===== config.mk =====
export PLATFORM = asap7
export DESIGN_NAME = ias_cmd_sequencer
export DESIGN_NICKNAME = d
export VERILOG_FILES = /design/src/rtl/ias_pkg.sv /design/src/rtl/ias_cmd_fifo.sv /design/src/rtl/ias_cmd_sequencer.sv
export SDC_FILE = /design/constraint.sdc
export NUM_CORES = 1
export LEC_CHECK = 0
export BUFFER_PORTS_ARGS = -buffer_cell BUFx2_ASAP7_75t_R
export CORE_MARGIN = 2
export CORE_UTILIZATION = 55
export CORNER = WC
export DETAILED_ROUTE_END_ITERATION = 16
export PLACE_DENSITY = 0.75
export SLEW_MARGIN = 20
export SYNTH_ARGS = -nofsm -noshare
export SYNTH_HDL_FRONTEND = slang
export SYNTH_SLANG_ARGS = --single-unit

===== constraint.sdc =====
# times in ps, capacitances in fF
create_clock -name clk -period 770 [get_ports clk]
set_input_delay 0 -clock clk [delete_from_list [all_inputs] [get_ports clk]]
set_output_delay 0 -clock clk [all_outputs]
set_load 0.5 [all_outputs]

===== src/rtl/ias_pkg.sv =====
// Shared definitions for the IAS command sequencer: opcodes, sequencer state and command layout.
package ias_pkg;

    localparam logic [7:0] OP_NOP      = 8'd0;
    localparam logic [7:0] OP_LOAD     = 8'd1;
    localparam logic [7:0] OP_STORE    = 8'd2;
    localparam logic [7:0] OP_ADD      = 8'd3;
    localparam logic [7:0] OP_STORE_AC = 8'd6;

    typedef enum logic [1:0] {
        SEQ_IDLE  = 2'd0,
        SEQ_ISSUE = 2'd1,
        SEQ_DONE  = 2'd2
    } seq_state_t;

    typedef struct packed {
        logic [7:0] opcode;
        logic [7:0] address;
        logic [7:0] data;
    } cmd_t;

    localparam cmd_t CMD_NOP = '{opcode: OP_NOP, address: 8'd0, data: 8'd0};

    // Commands whose accumulator result is worth capturing after write-back.
    function automatic logic is_capture_op(input logic [7:0] opcode);
        return (opcode == OP_LOAD) || (opcode == OP_ADD);
    endfunction

endpackage


===== src/rtl/ias_cmd_fifo.sv =====
// Synchronous command FIFO with occupancy count; head entry is visible on rdata while not empty.
// Handshake: an entry moves on a rising edge where push && !full (write) or pop && !empty (read).
module ias_cmd_fifo
    import ias_pkg::*;
#(
    parameter int DEPTH = 8
) (
    input  logic                   clk,
    input  logic                   reset,
    input  logic                   push,
    input  cmd_t                   wdata,
    input  logic                   pop,
    output cmd_t                   rdata,
    output logic [$clog2(DEPTH):0] count,
    output logic                   full,
    output logic                   empty
);

    localparam int AW = $clog2(DEPTH);
    localparam int CW = AW + 1;

    cmd_t          mem [DEPTH];
    logic [AW-1:0] wptr;
    logic [AW-1:0] rptr;
    logic          do_push;
    logic          do_pop;

    assign full    = (count == CW'(DEPTH));
    assign empty   = (count == '0);
    assign do_push = push && !full;
    assign do_pop  = pop && !empty;
    assign rdata   = mem[rptr];

    // Pointers wrap naturally because DEPTH is a power of two.
    always_ff @(posedge clk or negedge reset) begin
        if (!reset) begin
            wptr  <= '0;
            rptr  <= '0;
            count <= '0;
        end else begin
            if (do_push) begin
                wptr <= wptr + AW'(1);
            end
            if (do_pop) begin
                rptr <= rptr + AW'(1);
            end
            case ({do_push, do_pop})
                2'b10:   count <= count + CW'(1);
                2'b01:   count <= count - CW'(1);
                default: count <= count;
            endcase
        end
    end

    always_ff @(posedge clk) begin
        if (do_push) begin
            mem[wptr] <= wdata;
        end
    end

endmodule


===== src/rtl/ias_cmd_sequencer.sv =====
// Replays queued {opcode, address, data} commands onto the IAS core, each held HOLD_CYCLES cycles.
// Optional accumulator capture after LOAD/ADD is enabled by defining IAS_SEQ_RESULT_CAPTURE_EN.
module ias_cmd_sequencer
    import ias_pkg::*;
#(
    parameter int DEPTH       = 8,
    parameter int HOLD_CYCLES = 4
) (
    input  logic                   clk,
    input  logic                   reset,
    input  logic                   cmd_valid,
    output logic                   cmd_ready,
    input  logic [7:0]             cmd_opcode,
    input  logic [7:0]             cmd_address,
    input  logic [7:0]             cmd_data,
    input  logic                   start,
    output logic                   busy,
    output logic                   done,
    output logic [$clog2(DEPTH):0] fifo_count,
    output logic [7:0]             ias_opcode,
    output logic [7:0]             ias_address,
    output logic [7:0]             ias_data_in,
    input  logic [7:0]             ias_data_out,
    output logic [7:0]             result,
    output logic                   result_valid,
    output seq_state_t             dbg_state
);

    localparam int HW = (HOLD_CYCLES > 2) ? $clog2(HOLD_CYCLES) : 1;
    localparam logic [HW-1:0] HOLD_LAST = HW'(HOLD_CYCLES - 1);

    seq_state_t    state_q;
    seq_state_t    state_d;
    cmd_t          head;
    cmd_t          cmd_q;
    cmd_t          push_cmd;
    logic          fifo_full;
    logic          fifo_empty;
    logic          pop;
    logic          load_head;
    logic          load_nop;
    logic          hold_last;
    logic [HW-1:0] hold_cnt;

    assign push_cmd = '{opcode: cmd_opcode, address: cmd_address, data: cmd_data};
    assign cmd_ready = !fifo_full;

    ias_cmd_fifo #(
        .DEPTH (DEPTH)
    ) u_fifo (
        .clk   (clk),
        .reset (reset),
        .push  (cmd_valid),
        .wdata (push_cmd),
        .pop   (pop),
        .rdata (head),
        .count (fifo_count),
        .full  (fifo_full),
        .empty (fifo_empty)
    );

    assign hold_last = (state_q == SEQ_ISSUE) && (hold_cnt == HOLD_LAST);

    always_ff @(posedge clk or negedge reset) begin
        if (!reset) begin
            state_q <= SEQ_IDLE;
        end else begin
            state_q <= state_d;
        end
    end

    // The FIFO is sampled before the edge, so a push landing on the last hold edge waits for the next start.
    always_comb begin
        state_d   = state_q;
        pop       = 1'b0;
        load_head = 1'b0;
        load_nop  = 1'b0;
        case (state_q)
            SEQ_IDLE: begin
                if (start) begin
                    if (!fifo_empty) begin
                        state_d   = SEQ_ISSUE;
                        pop       = 1'b1;
                        load_head = 1'b1;
                    end else begin
                        state_d = SEQ_DONE;
                    end
                end
            end
            SEQ_ISSUE: begin
                if (hold_last) begin
                    if (!fifo_empty) begin
                        pop       = 1'b1;
                        load_head = 1'b1;
                    end else begin
                        load_nop = 1'b1;
                        state_d  = SEQ_DONE;
                    end
                end
            end
            SEQ_DONE: begin
                state_d = SEQ_IDLE;
            end
            default: begin
                state_d = SEQ_IDLE;
            end
        endcase
    end

    always_comb begin
        busy      = 1'b0;
        done      = 1'b0;
        dbg_state = state_q;
        case (state_q)
            SEQ_ISSUE: busy = 1'b1;
            SEQ_DONE: begin
                busy = 1'b1;
                done = 1'b1;
            end
            default: begin
                busy = 1'b0;
                done = 1'b0;
            end
        endcase
    end

    always_ff @(posedge clk or negedge reset) begin
        if (!reset) begin
            cmd_q    <= CMD_NOP;
            hold_cnt <= '0;
        end else if (load_head) begin
            cmd_q    <= head;
            hold_cnt <= '0;
        end else if (load_nop) begin
            cmd_q    <= CMD_NOP;
            hold_cnt <= '0;
        end else if (state_q == SEQ_ISSUE) begin
            hold_cnt <= hold_cnt + HW'(1);
        end
    end

    assign ias_opcode  = cmd_q.opcode;
    assign ias_address = cmd_q.address;
    assign ias_data_in = cmd_q.data;

`ifdef IAS_SEQ_RESULT_CAPTURE_EN
    logic [7:0] result_q;
    logic       result_valid_q;

    // The core's data_out is sampled in the final hold cycle, after write-back has settled.
    always_ff @(posedge clk or negedge reset) begin
        if (!reset) begin
            result_q       <= '0;
            result_valid_q <= 1'b0;
        end else begin
            result_valid_q <= hold_last && is_capture_op(cmd_q.opcode);
            if (hold_last && is_capture_op(cmd_q.opcode)) begin
                result_q <= ias_data_out;
            end
        end
    end

    assign result       = result_q;
    assign result_valid = result_valid_q;
`else
    logic unused_data_out;

    assign unused_data_out = ^ias_data_out;
    assign result          = '0;
    assign result_valid    = 1'b0;
`endif

endmodule


===== asap7_excerpts/config.mk =====
# Some lines of asap7/config.mk
# The design's config.mk overrides what is set with ?=.
export DONT_USE_CELLS          = *x1p*_ASAP7* *xp*_ASAP7*
export DONT_USE_CELLS          += SDF* ICG*
export PLACE_DENSITY ?= 0.60
export MIN_ROUTING_LAYER       ?= M2
export MIN_CLK_ROUTING_LAYER   ?= M4
export MAX_ROUTING_LAYER       ?= M7

===== asap7_excerpts/tech.lef =====
# Some lines of asap7/lef/asap7_tech_1x_201209.lef
LAYER M2
  TYPE ROUTING ;
  DIRECTION HORIZONTAL ;
  WIDTH 0.018 ;
  PITCH 0.045 0.036 ;
END M2
LAYER M3
  TYPE ROUTING ;
  DIRECTION VERTICAL ;
  PITCH 0.036 ;
  WIDTH 0.018 ;
END M3
LAYER M4
  TYPE ROUTING ;
  DIRECTION HORIZONTAL ;
  PITCH 0.048 ;
  WIDTH 0.024 ;
END M4
LAYER M5
  TYPE ROUTING ;
  DIRECTION VERTICAL ;
  PITCH 0.048 ;
  WIDTH 0.024 ;
END M5
LAYER M6
  TYPE ROUTING ;
  DIRECTION HORIZONTAL ;
  PITCH 0.064 ;
  WIDTH 0.032 ;
END M6
LAYER M7
  TYPE ROUTING ;
  DIRECTION VERTICAL ;
  PITCH 0.064 ;
  WIDTH 0.032 ;
  TYPE ROUTING ;
  DIRECTION VERTICAL ;
END M7
# Some lines of asap7/lef/asap7sc7p5t_28_R_1x_220121a.lef
SITE asap7sc7p5t
  CLASS CORE ;
  SIZE 0.054 BY 0.270 ;
END asap7sc7p5t

===== asap7_excerpts/setRC.tcl =====
# Some lines of asap7/setRC.tcl
# Resistance in kohm and capacitance in fF, per um of wire. Final timing uses extracted values instead.
set_layer_rc -layer M2 -resistance 4.62311E-02 -capacitance 1.84542E-01
set_layer_rc -layer M3 -resistance 3.63251E-02 -capacitance 1.53955E-01
set_layer_rc -layer M4 -resistance 2.03083E-02 -capacitance 1.89434E-01
set_layer_rc -layer M5 -resistance 1.93005E-02 -capacitance 1.71593E-01
set_layer_rc -layer M6 -resistance 1.18619E-02 -capacitance 1.76146E-01
set_layer_rc -layer M7 -resistance 1.25311E-02 -capacitance 1.47030E-01
set_wire_rc -signal -resistance 3.23151E-02 -capacitance 1.73323E-01
set_wire_rc -clock -resistance 5.13971E-02 -capacitance 1.44549E-01

===== asap7_excerpts/cells.lib =====
/* Excerpt of the cell library that the flow read, with its values unchanged. It holds, for a
   selection of cell families, the type with the most instances after synthesis (run 1). Some cells
   of the worst setup path after synthesis (run 1) are included. Delay tables are given for some
   arcs of that path, cut to the rows and columns near its slews and loads. Of an arc's conditions,
   only those that set its delay on the path are kept. The other tables are samples, cut to their
   first index points. Units and nominal conditions, the same in each file, are given once. Other
   cells, attributes and tables are omitted. */
/* asap7/lib/NLDM/asap7sc7p5t_AO_RVT_SS_nldm_211120.lib.gz */
library (asap7sc7p5t_AO_RVT_SS_nldm_211120) {
  delay_model : table_lookup;
  capacitive_load_unit (1,ff);
  leakage_power_unit : "1pW";
  time_unit : "1ps";
  voltage_unit : "1V";
  nom_temperature : 100;
  nom_voltage : 0.63;
  operating_conditions (PVT_0P63V_100C) {
    process : 1;
    temperature : 100;
    voltage : 0.63;
  }
  lu_table_template (delay_template_7x7_x1) {
    variable_1 : input_net_transition;
    variable_2 : total_output_net_capacitance;
  }
  power_lut_template (power_template_7x7_x1) {
    variable_1 : input_transition_time;
    variable_2 : total_output_net_capacitance;
  }
  cell (AO21x1_ASAP7_75t_R) {
    area : 0.08748;
    leakage_power () {
      value : 1595.57;
    }
    pin (Y) {
      direction : output;
      function : "(A1 * A2) + (B)";
      max_capacitance : 46.08;
      internal_power () {
        related_pin : "B";
        when : "(!A1 * !A2)";
        rise_power (power_template_7x7_x1) {
          index_1 ("5, 10, 20");
          index_2 ("0.72, 1.44");
          values ( \
            "0.0825674, 0.085276", \
            "0.0801757, 0.0829891", \
            "0.0757783, 0.0782676" \
          );
        }
      }
    }
    pin (A1) {
      direction : input;
      capacitance : 0.514506;
    }
    pin (A2) {
      direction : input;
      capacitance : 0.528252;
    }
    pin (B) {
      direction : input;
      capacitance : 0.529141;
    }
  }
  cell (AOI211x1_ASAP7_75t_R) {
    area : 0.17496;
    pin (Y) {
      direction : output;
      function : "(!A1 * !B * !C) + (!A2 * !B * !C)";
      max_capacitance : 46.08;
      timing () {
        related_pin : "A2";
        timing_sense : negative_unate;
        timing_type : combinational;
        cell_rise (delay_template_7x7_x1) {
          index_1 ("40, 80");
          index_2 ("1.44, 2.88");
          values ( \
            "33.9116, 47.775", \
            "38.6935, 54.231" \
          );
        }
      }
    }
    pin (A1) {
      direction : input;
      capacitance : 0.760731;
    }
    pin (A2) {
      direction : input;
      capacitance : 0.842862;
    }
    pin (B) {
      direction : input;
      capacitance : 0.820116;
    }
    pin (C) {
      direction : input;
      capacitance : 0.904409;
    }
  }
}
/* asap7/lib/NLDM/asap7sc7p5t_INVBUF_RVT_SS_nldm_220122.lib.gz */
library (asap7sc7p5t_INVBUF_RVT_SS_nldm_211120) {
  cell (INVx1_ASAP7_75t_R) {
    area : 0.04374;
    leakage_power () {
      value : 707.158;
    }
    pin (Y) {
      direction : output;
      function : "!A";
      max_capacitance : 46.08;
    }
    pin (A) {
      direction : input;
      capacitance : 0.578766;
    }
  }
}
/* asap7/lib/NLDM/asap7sc7p5t_OA_RVT_SS_nldm_211120.lib.gz */
library (asap7sc7p5t_OA_RVT_SS_nldm_211120) {
  lu_table_template (delay_template_7x7_x1) {
    variable_1 : input_net_transition;
    variable_2 : total_output_net_capacitance;
  }
  cell (OA22x2_ASAP7_75t_R) {
    area : 0.1458;
    pin (Y) {
      direction : output;
      function : "(A1 * B1) + (A1 * B2) + (A2 * B1) + (A2 * B2)";
      max_capacitance : 92.16;
      timing () {
        related_pin : "A2";
        timing_sense : positive_unate;
        timing_type : combinational;
        when : "(!A1 * B1 * !B2)";
        cell_rise (delay_template_7x7_x1) {
          index_1 ("10, 20, 40");
          index_2 ("1.44, 2.88");
          values ( \
            "32.5131, 38.3", \
            "35.5877, 41.3911", \
            "42.2757, 48.0093" \
          );
        }
      }
    }
    pin (A1) {
      direction : input;
      capacitance : 0.505509;
    }
    pin (A2) {
      direction : input;
      capacitance : 0.543659;
    }
    pin (B1) {
      direction : input;
      capacitance : 0.46075;
    }
    pin (B2) {
      direction : input;
      capacitance : 0.51334;
    }
  }
}
/* asap7/lib/NLDM/asap7sc7p5t_SEQ_RVT_SS_nldm_220123.lib */
library (asap7sc7p5t_SEQ_RVT_SS_nldm_220123) {
  lu_table_template (delay_template_7x7) {
    variable_1 : input_net_transition;
    variable_2 : total_output_net_capacitance;
  }
  power_lut_template (passive_power_template_7x1) {
    variable_1 : input_transition_time;
  }
  cell (DFFASRHQNx1_ASAP7_75t_R) {
    area : 0.37908;
    pin (QN) {
      direction : output;
      function : "IQN";
      max_capacitance : 46.08;
      timing () {
        related_pin : "CLK";
        timing_sense : non_unate;
        timing_type : rising_edge;
        cell_fall (delay_template_7x7) {
          index_1 ("5, 10");
          index_2 ("0.72, 1.44");
          values ( \
            "80.3453, 89.6984", \
            "82.1774, 91.5516" \
          );
        }
      }
    }
    pin (CLK) {
      direction : input;
      capacitance : 0.433982;
    }
    pin (D) {
      direction : input;
      capacitance : 0.527811;
    }
    pin (RESETN) {
      direction : input;
      capacitance : 0.704025;
    }
    pin (SETN) {
      direction : input;
      capacitance : 1.02641;
    }
    ff (IQN,IQNN) {
      clear : "!SETN";
      clocked_on : "CLK";
      next_state : "!D";
      preset : "!RESETN";
    }
  }
  cell (DFFHQNx1_ASAP7_75t_R) {
    area : 0.2916;
    leakage_power () {
      value : 3148.24;
    }
    pin (QN) {
      direction : output;
      function : "IQN";
      max_capacitance : 46.08;
    }
    pin (CLK) {
      direction : input;
      capacitance : 0.446638;
      internal_power () {
        when : "(!D * !QN)";
        fall_power (passive_power_template_7x1) {
          index_1 ("5, 10, 20");
          values ( \
            "0.451302, 0.449199, 0.445102" \
          );
        }
      }
    }
    pin (D) {
      direction : input;
      capacitance : 0.524726;
    }
    ff (IQN,IQNN) {
      clocked_on : "CLK";
      next_state : "!D";
    }
  }
}
/* asap7/lib/NLDM/asap7sc7p5t_SIMPLE_RVT_SS_nldm_211120.lib.gz */
library (asap7sc7p5t_SIMPLE_RVT_SS_nldm_211120) {
  lu_table_template (delay_template_7x7_x1) {
    variable_1 : input_net_transition;
    variable_2 : total_output_net_capacitance;
  }
  cell (AND2x2_ASAP7_75t_R) {
    area : 0.08748;
    pin (Y) {
      direction : output;
      function : "(A * B)";
      max_capacitance : 92.16;
      timing () {
        related_pin : "A";
        timing_sense : positive_unate;
        timing_type : combinational;
        cell_rise (delay_template_7x7_x1) {
          index_1 ("40, 80, 160");
          index_2 ("1.44, 2.88");
          values ( \
            "37.2507, 42.8406", \
            "44.7784, 50.621", \
            "55.4536, 61.563" \
          );
        }
      }
    }
    pin (A) {
      direction : input;
      capacitance : 0.447496;
    }
    pin (B) {
      direction : input;
      capacitance : 0.490388;
    }
  }
}

== After elaboration in Yosys (flattened, before gate mapping) ==
Memory sizes are Yosys's and may differ from the RTL's.
Index checks and enable logic that the tools add are counted.

* Add/sub/neg operators: 5
* Eq/ne operators: 9
* Multiplexer cells: 22
* Reductions and logical operators: 12

{| class="wikitable"
|+ Operator list
! operator !! number
|-
| 24-bit two-way mux || 2
|-
| 2-bit two-way mux || 7
|-
| 1-bit two-way mux || 10
|-
| 4-bit case mux with 2 select lines || 1
|-
| 3-bit by 1-bit adder with 3-bit output, second input constant || 2
|-
| 2-bit equality test, second input constant || 3
|-
| 2-bit != test, second input constant || 3
|-
| 4-bit by 1-bit adder with 4-bit output, second input constant || 1
|-
| 2-bit by 1-bit equality test with 1-bit output, second input constant || 2
|-
| 4-bit equality test, second input constant || 1
|-
| 4-bit zero test || 1
|-
| 2-bit case mux with 2 select lines || 1
|-
| 2-bit nonzero test || 2
|-
| 4-bit by 1-bit subtractor with 4-bit output, second input constant || 1
|-
| 1-bit logical AND || 3
|-
| 3-bit AND reduction || 1
|-
| 3-bit nonzero test || 1
|-
| 2-bit by 1-bit adder with 2-bit output, second input constant || 1
|-
| 1-bit zero test || 2
|-
| 2-bit zero test || 1
|-
| 1-bit case mux with 2 select lines || 1
|-
| 2-bit OR reduction || 1
|}

* Register bits: 38
* Memory bits (writable): 192
* Logic and storage cells: 57
* Memories kept: 1

{| class="wikitable"
|+ Memory list
! memory !! words !! width !! read ports !! clocked after memory_dff !! write ports !! RTL line !! text
|-
| u_fifo.mem || 8 || 24 || 1 || 0 || 1 || ias_cmd_fifo.sv:22 || <nowiki>cmd_t mem [DEPTH];</nowiki>
|}

== Longest topological paths before layout ==
Gate-level depths: netlist (run 1).

* Word-level depth: 7
* Gate-level depth with buffers: 10
* Mapped depth without buffers: 8

== Modules after synthesis ==
A second synthesis (run 1) with hierarchy kept.

* Cell total of the unflattened synthesis: 1253
* Area total of the unflattened synthesis: 161.998 um^2

{| class="wikitable"
|+ Modules (own cells, without submodules)
! module !! times used !! cells an instance !! area an instance (um^2) !! sequential area each (um^2)
|-
| ias_cmd_fifo || 1 || 1109 || 141.222 || 59.778
|-
| ias_cmd_sequencer || 1 || 144 || 20.776 || 10.614
|}

== Worst setup path before layout (run 1) ==
No wires, ideal clock.

* Kind: reg-to-reg
* From: reg state_q[0], in the netlist dbg_state[0]
* To: reg u_fifo.count[2]
* Setup time: 34.4 ps
* Data arrival time: 479.2 ps
* Slack: 256.4 ps
* Cell stages (with the launch flop): 11
* Path buffers: 2
* Clock period less this slack: 513.6 ps
* Cells stage by stage: DFFASRHQNx1 > BUFx6f > OR3x1 > AOI211x1 > BUFx2 > AND2x2 > FAx1 > INVx1 > OA211x2 > AO21x1 > OA22x2

* Cells in the longest elaborated chain, start to end: 7
* Elaborated cells between the ends (all ways): 10
* Those cells by class: eq/ne: 3; mux: 3; reduce/logical: 4

{| class="wikitable"
|+ Ends and longest elaborated chain
! what !! RTL line !! text
|-
| from (decl) || ias_cmd_sequencer.sv:32 || <nowiki>seq_state_t state_q;</nowiki>
|-
| from (signal assigned) || ias_cmd_sequencer.sv:68 || <nowiki>state_q <= state_d;</nowiki>
|-
| 2-bit by 1-bit equality test with 1-bit output || ias_cmd_sequencer.sv:62, ias_cmd_sequencer.sv:78 ||
|-
| 1-bit logical AND || ias_cmd_sequencer.sv:62 || <nowiki>assign hold_last = (state_q == SEQ_ISSUE) && (hold_cnt == HOLD_LAST);</nowiki>
|-
| 1-bit two-way mux || ias_cmd_sequencer.sv:91 || <nowiki>if (hold_last) begin</nowiki>
|-
| 1-bit case mux with 2 select lines (*) || ias_cmd_sequencer.sv:78 || <nowiki>case (state_q)</nowiki>
|-
| 1-bit logical AND (*) || ias_cmd_fifo.sv:31 || <nowiki>assign do_pop = pop && !empty;</nowiki>
|-
| 2-bit by 1-bit equality test with 1-bit output or 2-bit equality test (tied branches) || ias_cmd_fifo.sv:47 || <nowiki>case ({do_push, do_pop})</nowiki>
|-
| 4-bit case mux with 2 select lines or 2-bit nonzero test (tied branches) || -- ||
|-
| to (signal assigned) || ias_cmd_fifo.sv:48 || <nowiki>2'b10: count <= count + CW'(1);</nowiki>
|-
| to (signal assigned) || ias_cmd_fifo.sv:49 || <nowiki>2'b01: count <= count - CW'(1);</nowiki>
|-
| to (signal assigned) || ias_cmd_fifo.sv:50 || <nowiki>default: count <= count;</nowiki>
|-
| to (decl) || ias_cmd_fifo.sv:14 || <nowiki>output logic [$clog2(DEPTH):0] count,</nowiki>
|}

Mark *: on every way between the ends. The rest lies on a longest branch, timed or not.
A chain may end at the register's enable or synchronous reset.

== Worst setup path in the final report (run 1) ==
* From: reg u_fifo.count[2]
* To: mem u_fifo.mem[6][12] (netlist bit)

* Cells in the longest elaborated chain, start to end: 5

{| class="wikitable"
|+ Ends and longest elaborated chain
! what !! RTL line !! text
|-
| 4-bit equality test || ias_cmd_fifo.sv:28 || <nowiki>assign full = (count == CW'(DEPTH));</nowiki>
|-
| 1-bit zero test || ias_cmd_fifo.sv:30 || <nowiki>assign do_push = push && !full;</nowiki>
|-
| 1-bit logical AND || ias_cmd_fifo.sv:30 ||
|-
| 1-bit two-way mux || ias_cmd_fifo.sv:56 || <nowiki>if (do_push) begin</nowiki>
|-
| 1-bit two-way mux (not written as such) || ias_cmd_fifo.sv:57 || <nowiki>mem[wptr] <= wdata;</nowiki>
|-
| to (decl) || ias_cmd_fifo.sv:22 ||
|}

Every way passes these cells.

== Cells and area after synthesis (run 1), for the excerpt's cell types ==
{| class="wikitable"
|+ Instances and area
! cell type !! number !! total area (um^2)
|-
| INVx1 || 227 || 9.929
|-
| AO21x1 || 198 || 17.321
|-
| DFFHQNx1 || 192 || 55.987
|-
| DFFASRHQNx1 || 38 || 14.405
|-
| AND2x2 || 11 || 0.962
|-
| OA22x2 || 3 || 0.437
|-
| AOI211x1 || 1 || 0.175
|-
| types not in the excerpt (26) || 643 || 62.986
|-
| total || 1313 || 162.202
|}

== Cell delays on the worst setup path before layout (run 1) ==
No wires, ideal clock.

* Kind: reg-to-reg
* Clock arrival at the launching flip-flop: 0.0 ps

{| class="wikitable"
|+ Arc by arc
! cell type !! timing arc !! transitions !! input transition (ps) !! output load (fF) !! arc delay (ps)
|-
| DFFASRHQNx1 || CLK to QN || rise to fall || 0.0 || 1.12 || 83.7
|-
| BUFx6f || A to Y || fall to fall || 40.5 || 4.75 || 38.0
|-
| OR3x1 || B to Y || fall to fall || 16.0 || 4.00 || 65.4
|-
| AOI211x1 || A2 to Y || fall to rise || 50.9 || 1.60 || 36.8
|-
| BUFx2 || A to Y || rise to rise || 53.3 || 5.02 || 52.7
|-
| AND2x2 || A to Y || rise to rise || 41.9 || 1.39 || 37.4
|-
| FAx1 || CI to CON || rise to fall || 18.7 || 1.13 || 28.1
|-
| INVx1 || A to Y || fall to rise || 51.4 || 2.10 || 34.5
|-
| OA211x2 || B to Y || rise to rise || 42.7 || 0.53 || 44.6
|-
| AO21x1 || A2 to Y || rise to rise || 17.8 || 0.54 || 27.2
|-
| OA22x2 || A2 to Y || rise to rise || 16.3 || 0.53 || 30.8
|}

* Data arrival time: 479.2 ps
* Required time: 735.6 ps
* Slack: 256.4 ps

==> results of run 1 <==
## power breakdown
group	total, mW	switching [mW]	internal, mW
clock network	0.248	0.100	0.147
registers	0.606	0.0862	0.520
logic	0.699	0.345	0.353
total	1.55	0.532	1.02
## kinds of logic (layout without fill, tap and decap cells)
kind of cell / count (synthesis) / after routing / synth area share
buf+inv: 363 / 509 / 0.133
xor+xnor: 9 / 9 / 0.00908
simple gates: 300 / 300 / 0.163
compound gates: 408 / 408 / 0.259
other cells: 2 / 47 / 0.000539
fa+ha+maj: 1 / 1 / 0.00126
flops: 230 / 230 / 0.434
## cell usage in the layout, fill, tap and decap left out, types with 6 or more instances in the layout
master / synthesis / routed
AND2x2: 11 / 11
AND3x1: 122 / 122
AO21x1: 198 / 198
AO32x1: 24 / 24
AOI21x1: 73 / 73
BUFx10: 0 / 6
BUFx2: 74 / 227
BUFx8: 0 / 30
DFFASRHQNx1: 38 / 38
DFFHQNx1: 192 / 192
INVx1: 227 / 227
NAND2x1: 104 / 104
OA211x2: 101 / 101
OR3x1: 56 / 56
TIEHIx1: 1 / 38
TIELOx1: 1 / 9
## cells in the mapped netlist
master | n | area (µm²)
AND2x2 | 11 | 0.962
AND3x1 | 122 | 10.7
AND4x1 | 2 | 0.204
AO211x2 | 1 | 0.233
AO21x1 | 198 | 17.3
AO221x1 | 1 | 0.146
AO32x1 | 24 | 2.80
AOI211x1 | 1 | 0.175
AOI21x1 | 73 | 8.51
BUFx12f | 1 | 0.262
BUFx2 | 74 | 5.39
BUFx3 | 48 | 4.20
BUFx6f | 11 | 1.60
DFFASRHQNx1 | 38 | 14.4
DFFHQNx1 | 192 | 56.0
FAx1 | 1 | 0.204
INVx1 | 227 | 9.93
INVx2 | 2 | 0.117
NAND2x1 | 104 | 9.10
NAND3x2 | 1 | 0.292
NOR2x1 | 2 | 0.175
OA211x2 | 101 | 11.8
OA21x2 | 4 | 0.408
OA22x2 | 3 | 0.437
OAI21x1 | 2 | 0.233
OR2x2 | 1 | 0.0875
OR3x1 | 56 | 4.90
OR4x1 | 1 | 0.102
TIEHIx1 | 1 | 0.0437
TIELOx1 | 1 | 0.0437
XNOR2x1 | 2 | 0.350
XNOR2x2 | 5 | 0.802
XOR2x2 | 2 | 0.321
## final cells by class
cell class | instances | area, µm² | share of cell area
tie cells | 47 | 2.06 | 0.0113
inverters | 229 | 10.1 | 0.0554
clock buffers | 50 | 7.67 | 0.0423
multi-input cells | 718 | 70.2 | 0.387
clock inverters | 3 | 0.219 | 0.00121
flip-flops and latches | 230 | 70.4 | 0.388
repair buffers | 227 | 17.1 | 0.0945
well taps | 126 | 3.67 | 0.0203
## sequential cells by signal, indices dropped and copies added (netlist names)
name / cells
ias_data_in: 8
dbg_state: 2
hold_cnt: 2
u_fifo.count: 4
ias_address: 8
u_fifo.rptr: 3
ias_opcode: 8
u_fifo.mem: 192
u_fifo.wptr: 3
## routing by layer
layer  vias to the layer above  track usage
M1                        4628            -
M2                        6305        0.213
M3                         688        0.184
M4                          85       0.0176
M5                           0       0.0143
M6                           0            0
M7                           -            0
## worst min-delay path: stages
cell	delay, ps
BUFx2	23
BUFx2	26
BUFx2	27
BUFx2	27
BUFx2	37
AO21x1	35
## worst min path at each step
| stage | cells past startpoint | start | to |
|---|---|---|---|
| floorplan | 0 | reset | dbg_state[0] |
| global placement | 1 | reset | dbg_state[0] |
| detailed placement | 1 | reset | dbg_state[0] |
| CTS | 6 | cmd_address[5] | u_fifo.mem[7][13] |
| global route | 6 | cmd_address[2] | u_fifo.mem[5][10] |
| finish | 6 | cmd_opcode[3] | u_fifo.mem[7][19] |
## what timing repair did
action                    in CTS  in global routing
setup buffers                  0                  0
hold buffers                 138                  3
resized for setup              0                  0
hold endpoints to repair     239                  4
## stage by stage
step | setup slack (ps) | utilization | total power [mW] | area (µm²) | instances
global route | 180 | 0.623 | 1.61 | 181 | 1630
floorplan | 256 | - | 1.25 | 164 | 1358
finish | 192 | 0.623 | 1.55 | 181 | 1630
global placement | 213 | 0.559 | 1.28 | 163 | 1435
CTS | 207 | 0.621 | 1.55 | 181 | 1626
detailed placement | 213 | 0.559 | 1.28 | 163 | 1435
==> impl_metrics.tcl, run 1 <==
set metrics [dict create \
    status "completed" \
    clk_pin_slew_ps 24 \
    track_usage 0.0888 \
    io_buffer_count 60 \
    cts_buffers 29 \
    ant_nets 0 \
    ys_types 33 \
    synth_area_um2 162 \
    globalRouteOverflowTotal 0 \
    critPathRequiredTime_ps 890 \
    vias_per_cell 7.18 \
    crit_arrival_ps 698 \
    cp_slowest_cell "BUFx5" \
    maxCapViolCount 0 \
    hold_class "input pin to flip-flop" \
    fin_crit_ps 578 \
    fin_crit_sh 0.750 \
    relSlewSlack 0.273 \
    end_kind "flip-flop" \
    wl_m3_um 1660 \
    area_delta_synth_final_pct 11.9 \
    cts_tree "built" \
    root_buffer "BUFx4" \
    rsz0062_at_grt "false" \
    grt_start_max_net_pins 93 \
    path_delay_family "compound AO/OA/AOI/OAI gates" \
    wl_m4_um 368 \
    design.portCount 78 \
    grt_pass1_wl_um 5330 \
    finalHoldViolCount 0 \
    crit_start "u_fifo.count[2]" \
    worst_slew_pin_slew_ps 233 \
    cts_buffer_depth 3 \
    ys_seq_area_frac 0.434 \
    rr_endpoint "u_fifo.mem[6][12]" \
    initial_core_util 0.557 \
    crit_end "u_fifo.mem[6][12]" \
    cpPeakStageDelay_ps 134 \
    via_count 11700 \
    ir_worst_vdd_v 0.00308 \
    rows 63 \
    synth_cells 1313 \
    tns_ps 0 \
    insertion_delay_ps 148 \
    fin_nets 1519 \
    regToRegSetupSlack_ps 192 \
    synth_seq_cells 230 \
    gp_congestion 0.537 \
    drt_iter0_drc 218 \
    firstDrtPassIters 4 \
    max_freq_ghz 1.73 \
    core_um2 291 \
    die_width_um 21.2 \
    cts-htree-levels 1 \
    crit_buf_inv 1 \
    p_leak_nw 1920 \
    path_cells "NAND3x2, OA211x2, BUFx5, AND3x1, AO21x1" \
    cts_sinks 230 \
    drive_above_1_share 0.273 \
    timing.hold.ws_ps 5.78 \
    syn_avg_cell_area_um2 0.124 \
    top_layer "M5" \
    yosysWarnings 1 \
    drc 0 \
    setup_viol 0 \
    r2r_cells 5 \
    routedWlPerCell_um 2.07 \
    cp.depth 5 \
    m2_length_um 1280 \
    grt_pass1_vias 10500 \
    dieArea_um2 448 \
    worst_clock_skew_ps 12.9 \
    critPathKind "flip-flop to flip-flop" \
    antenna_cells 0 \
    wl_um 3380 \
    reg2reg_from "u_fifo.count[2]" \
    die_y_um 21.2 \
    hpwl_um 1970 \
    crit_fanout 80 \
    fill_cells 1594 \
    cp-start-kind "flip-flop" \
    power_density_nw_per_um2 8560 \
    slew_viol_final 0 \
]
No activity file was read; power rests on OpenSTA's default activity.
==> inputs of run 2 (changes only) <==
--- a/config.mk
+++ b/config.mk
@@ -5,6 +5,7 @@
 export SDC_FILE = /design/constraint.sdc
 export NUM_CORES = 1
 export LEC_CHECK = 0
+export ABC_AREA = 1
 export BUFFER_PORTS_ARGS = -buffer_cell BUFx2_ASAP7_75t_R
 export CORE_MARGIN = 2
 export CORE_UTILIZATION = 55
==> constraint.sdc (replaced) <==
# times in ps, capacitances in fF
create_clock -name clk -period 590 [get_ports clk]
set_input_delay 0 -clock clk [delete_from_list [all_inputs] [get_ports clk]]
set_output_delay 0 -clock clk [all_outputs]
set_load 0.5 [all_outputs]
==> run 2 against run 1 <==
Critical path type unchanged. Clock power up 14%. Cell count down 4.6%. Clock-buffer cell count up 1. Critical endpoint is now u_fifo.mem[7][6]. Utilization up 0.66 points. Sequential power up 39%. Maximum frequency up 1.3%.
==> impl_metrics.tcl, run 2 <==
set metrics [dict create \
    grt_pass1_vias 10100 \
    ys_types 28 \
    p_comb_frac 0.434 \
    p_leak_nw 1940 \
    fin_nets 1444 \
    routedWlPerCell_um 2.03 \
    timing.hold.ws_ps 3.20 \
    vias_per_cell 6.94 \
    status "completed" \
    worst_clock_skew_ps 10.5 \
    fin_ws_ps 19.6 \
    setup_viol 0 \
    crit_arrival_ps 704 \
    p_int_mw 1.25 \
    hpwl_um 1860 \
    relSlewSlack 0.278 \
    synthTopCellsByArea "DFFHQNx1 34%, OAI21x1 19%, NAND2x1 14%" \
    layout.cells.most_common "OAI21x1" \
    synth_comb_area_leader "compound AO/OA/AOI/OAI gates" \
    tns_ps 0 \
    clk_pin_slew_ps 24 \
    synth_seq_cells 230 \
    cp_slowest_cell "DFFASRHQNx1" \
    drc 0 \
    die_y_um 21.2 \
    max_freq_ghz 1.75 \
    critPathRequiredTime_ps 723 \
    cts_setup_buffers 0 \
    synth.top_cell.area_share 0.343 \
    seq_power_share 0.424 \
    synth_common_cells "271 x OAI21x1, 254 x NAND2x1, 192 x DFFHQNx1" \
    yosysWarnings 1 \
    synth-simple-area-share 0.208 \
    fin_crit_sh 0.967 \
    root_buffer "BUFx4" \
    crit_buf_inv 5 \
    cts_buffers 29 \
    slew_viol_final 0 \
    area_delta_synth_final_pct 12.4 \
    drive_above_1_share 0.228 \
    core_um2 291 \
    end_kind "flip-flop" \
    synth_top_area_cell "DFFHQNx1" \
    wl_um 3150 \
    p_sw_uw 742 \
    syn_avg_cell_area_um2 0.136 \
    synth-adder-area-share 0.00125 \
    crit_top_cell "BUFx2" \
    p_clk_frac 0.142 \
    synth_ff_type "DFFHQNx1" \
    drt_iter0_drc 188 \
    worst_slew_pin_slew_ps 231 \
    synth_area_um2 163 \
    insertion_delay_ps 144 \
    cts_sinks 230 \
    path_cells "INVx6, NAND2x2, OAI21x1, BUFx2, NOR2x2, NAND2x2, NOR2x2, BUFx2, NAND2x1, BUFx2, OAI21x1, BUFx2" \
    track_usage 0.0835 \
    die_width_um 21.2 \
    gp_congestion 0.540 \
    synth.most_common_cell "OAI21x1" \
    firstDrtPassIters 3 \
    initial_core_util 0.560 \
    hold_buffers 161 \
    synth_compound_area_frac 0.267 \
    grt_start_max_net_pins 92 \
    cts_resized 0 \
    grt_pass1_wl_um 5030 \
    synthArstFlopShare 0.165 \
    io_buffer_count 60 \
    rows 63 \
    rsz0062_at_grt "false" \
    design.portCount 78 \
    antenna_cells 0 \
    ant_nets 0 \
    power_density_nw_per_um2 10900 \
    cp-start-kind "flip-flop" \
    ir_worst_vdd_v 0.00555 \
    fin_crit_ps 570 \
    via_count 10800 \
    synth_cells 1200 \
    cts_buffer_depth 3 \
    largest_reg_flops 192 \
    dieArea_um2 450 \
    critPathKind "flip-flop to flip-flop" \
    ys_seq_area_frac 0.431 \
    hold_class "input pin to asynchronous set/reset pin" \
    place_ws_ps 70.9 \
    maxCapViolCount 0 \
    cpPeakStageDelay_ps 129 \
    crit_fanout 18 \
    regMostFlops "u_fifo.mem" \
    cts_tree "built" \
    path_delay_family "buffers and inverters" \
    final_cell_mix "271 x OAI21x1, 254 x NAND2x1, 248 x BUFx2, 192 x DFFHQNx1, 98 x AO21x1" \
    finalHoldViolCount 0 \
    globalRouteOverflowTotal 0 \
    synthXorXnorAreaFrac 0.00688 \
    sw_frac_of_total 0.373 \
    cts-htree-levels 1 \
]
## run 2: cell types whose count changed after synthesis, sizes merged, moves of 24 or more
cell,change
AND3,-89
AO21,-100
AO32,-24
AOI21,-50
INV,-162
NAND2,+153
NOR2,+57
OA211,-101
OAI21,+269
OR3,-31
## run 2: final timing paths
| path | start | end | slack (ps) | cells after the start |
|---|---|---|---|---|
| worst max register to register | u_fifo.count[3] | u_fifo.mem[7][6] | 20 | 12 |
| worst min register to register | u_fifo.mem[5][8] | u_fifo.mem[5][8] | 75 | 1 |
| max in group asynchronous | reset | ias_address[5] | 532 | 6 |
| worst min-delay path | reset | ias_opcode[3] | 3 | 6 |
| min in group clk | cmd_opcode[6] | u_fifo.mem[6][22] | 19 | 7 |
| worst max-delay path | u_fifo.count[3] | u_fifo.mem[7][6] | 20 | 12 |
## run 2: area by class of cell
type / instances / area (µm²)
Clock buffer: 51 / 6.62
Clock inverter: 2 / 0.146
Fill cell: 1680 / 108
Inverter: 67 / 3.13
Multi-Input combinational cell: 787 / 78.8
Sequential cell: 230 / 70.4
Tap cell: 126 / 3.67
Tie cell: 47 / 2.06
Timing Repair Buffer: 245 / 18.5
## run 2: logic make-up after synthesis
family	count (synthesis)
other	2
flip-flops	230
AND/OR/NAND/NOR	380
AO/OA/AOI/OAI	399
adder cells (fa/ha/maj)	1
buffers and inverters	181
XOR/XNOR	7
## run 2: worst reg2reg max path, stage delays in order, from the launching register on
cell and delay [ps]:
DFFASRHQNx1 129, INVx6 29, NAND2x2 16, OAI21x1 33, BUFx2 54, NOR2x2 31, NAND2x2 38, NOR2x2 23
BUFx2 83, NAND2x1 38, BUFx2 35, OAI21x1 15, BUFx2 36
## run 2: metal layers
layer  track usage  wire length [µm]
M2           0.197              1230
M3           0.176              1590
M4          0.0157               267
M5          0.0128                59
M6               0                 0
M7               0                 0
## run 2: power groups by stage
stage / Clock (mW) / Combinational [mW] / Sequential [mW]
4_1_cts: 0.285 / 0.868 / 0.846
2_1_floorplan: 0 / 0.742 / 0.842
6_report: 0.282 / 0.863 / 0.845
5_1_grt: 0.298 / 0.913 / 0.858
3_3_place_gp: 0 / 0.817 / 0.855
3_5_place_dp: 0 / 0.828 / 0.859
## run 2: per-stage QoR
stage	cell area [µm²]	utilization	total power, mW	instances
3_5_place_dp	165	0.566	1.69	1341
2_1_floorplan	165	-	1.58	1245
6_report	183	0.630	1.99	1555
3_3_place_gp	165	0.566	1.67	1341
5_1_grt	183	0.630	2.07	1555
4_1_cts	183	0.630	2.00	1555
==> inputs of run 3 (changes only) <==
--- a/config.mk
+++ b/config.mk
@@ -5,13 +5,13 @@
 export SDC_FILE = /design/constraint.sdc
 export NUM_CORES = 1
 export LEC_CHECK = 0
-export ABC_AREA = 1
 export BUFFER_PORTS_ARGS = -buffer_cell BUFx2_ASAP7_75t_R
 export CORE_MARGIN = 2
 export CORE_UTILIZATION = 55
 export CORNER = WC
 export DETAILED_ROUTE_END_ITERATION = 16
 export PLACE_DENSITY = 0.75
+export REMOVE_ABC_BUFFERS = 1
 export SLEW_MARGIN = 20
 export SYNTH_ARGS = -nofsm -noshare
 export SYNTH_HDL_FRONTEND = slang
==> run 3 against run 2 <==
The flow now finishes with violations (negative hold slack). Cell area shrank 0.47%. Clock power hardly changed. Combinational power up 8.2%. Register-to-register slack improved by 25 ps. Cell count increased by 6.0%. Clock-buffer cell count is the same. Hold slack worse by 4.8 ps. Sequential cell count unchanged.
==> impl_metrics.tcl, run 3 (synthesized netlist as in run 1, its figures left out) <==
set metrics [dict create \
    ant_nets 0 \
    crit_arrival_ps 687 \
    maxCapViolCount 0 \
    hold_class "input pin to asynchronous set/reset pin" \
    finalHoldViolCount 3 \
    cpPeakStageDelay_ps 126 \
    ir_worst_vdd_v 0.00360 \
    die_width_um 21.2 \
    core_um2 291 \
    regToRegSetupSlack_ps 44 \
    slew_viol_final 0 \
    status "finished with violations" \
    grt_start_max_net_pins 98 \
    hpwl_um 2060 \
    worst_slew_pin_slew_ps 253 \
    cts_setup_buffers 0 \
    design_area_um2 182 \
    fin_cells 1648 \
    cts_buffers 29 \
    drc 0 \
    crit_fanout 34 \
    final_cell_mix "249 x BUFx2, 226 x INVx1, 198 x AO21x1, 192 x DFFHQNx1, 122 x AND3x1" \
    cts_buffer_depth 3 \
    via_count 11900 \
    path_delay_family "buffers and inverters" \
    largest_reg_flops 192 \
    firstDrtPassIters 4 \
    root_buffer "BUFx4" \
    cts-htree-levels 1 \
    cp-start-kind "flip-flop" \
    globalRouteOverflowTotal 0 \
    die_y_um 21.2 \
    violations "negative hold slack" \
    top_layer "M5" \
    fin_crit_sh 0.925 \
    placed_cell_area_um2 164 \
    r2r_cells 7 \
    m2_length_um 1280 \
    routedWlPerCell_um 2.08 \
    crit_start "u_fifo.count[2]" \
    fin_nets 1537 \
    insertion_delay_ps 147 \
    fin_util 0.627 \
    rows 63 \
    wl_m3_um 1680 \
    clk_pin_slew_ps 24 \
    fill_cells 1586 \
    cts_tree "built" \
    end_kind "flip-flop" \
    setup_viol 0 \
    layout.cells.most_common "BUFx2" \
    worst_clock_skew_ps 11.7 \
    power_density_nw_per_um2 11000 \
    cts_sinks 230 \
    critPathKind "flip-flop to flip-flop" \
    grt_pass1_wl_um 5410 \
    critPathRequiredTime_ps 731 \
    rr_endpoint "u_fifo.mem[7][23]" \
    hold_buffers 134 \
    path_cells "NAND3x2, OA211x2, BUFx6f, BUFx3, AOI21x1, AO21x1, BUFx2" \
    reg2reg_from "u_fifo.count[2]" \
    gp_congestion 0.547 \
    cp_slowest_cell "DFFASRHQNx1" \
    dp_cells 1451 \
    track_usage 0.0901 \
    rsz0062_at_grt "false" \
    crit_buf_inv 3 \
    relSlewSlack 0.209 \
    grt_pass1_vias 10500 \
    io_buffer_count 60 \
    drt_iter0_drc 241 \
    initial_core_util 0.557 \
    antenna_cells 0 \
    max_freq_ghz 1.83 \
    wl_um 3430 \
    wl_m4_um 405 \
    regMostFlops "u_fifo.mem" \
    dieArea_um2 448 \
    area_delta_synth_final_pct 12.5 \
    drive_above_1_share 0.283 \
    cts_resized 0 \
    design.portCount 78 \
    vias_per_cell 7.19 \
    fin_crit_ps 546 \
    timing.hold.ws_ps -1.58 \
    p_leak_nw 1930 \
]
[run 3: changes by cell type in the layout (fill, tap and decap cells not counted), moves of 24 or more]
cell,previous run,this run
AOI21x1,23,73
AO32x1,0,24
NAND2x1,254,104
NOR2x1,56,2
AO21x1,98,198
OA211x2,0,101
OAI21x1,271,2
OR3x1,25,56
AND3x1,33,122
INVx1,61,226
[run 3: how the worst max path moves through the flow]
stage | to | depth (start not counted) | slack [ps]
after CTS | u_fifo.mem[3][4] | 7 | 49
after floorplan | ias_address[0] | 3 | -755
after global placement | u_fifo.mem[7][4] | 6 | 87
after global routing | u_fifo.mem[3][4] | 7 | 31
final | u_fifo.mem[7][23] | 7 | 44
after detailed placement | u_fifo.mem[7][4] | 6 | 84
[run 3: cell type report]
| cell class | count | area (µm²) | area share |
|---|---|---|---|
| inverters | 229 | 10.1 | 0.0551 |
| clock buffers | 51 | 6.62 | 0.0363 |
| flip-flops and latches | 230 | 70.4 | 0.386 |
| well taps | 126 | 3.67 | 0.0201 |
| repair buffers | 245 | 19.1 | 0.105 |
| clock inverters | 2 | 0.394 | 0.00216 |
| tie cells | 47 | 2.06 | 0.0113 |
| multi-input cells | 718 | 70.2 | 0.385 |
[run 3: layer usage]
metal,track usage,vias to the layer above
M1,-,4663
M2,0.218,6353
M3,0.188,758
M4,0.0162,82
M5,0.0135,0
M6,0,0
M7,0,-
[run 3: worst reg2reg max path, stage delays in order (launching register included)]
cell and delay, ps:
DFFASRHQNx1 126, NAND3x2 59, OA211x2 91, BUFx6f 84, BUFx3 83, AOI21x1 27, AO21x1 40, BUFx2 30
[run 3: through the flow]
step / total power [mW] / TNS [ps] / setup slack, ps
finish: 2.01 / 0 / 44.5
global placement: 1.67 / 0 / 87.1
detailed placement: 1.69 / 0 / 83.7
CTS: 2.00 / 0 / 49.2
floorplan: 1.51 / -36767 / -755
global route: 2.09 / 0 / 31.0
[run 3: report_power, final]
part           leakage, nW  switching (mW)  internal (mW)
logic                 1160           0.458          0.475
clock network          118           0.128          0.158
registers              661           0.111          0.678
total                 1930           0.697           1.31
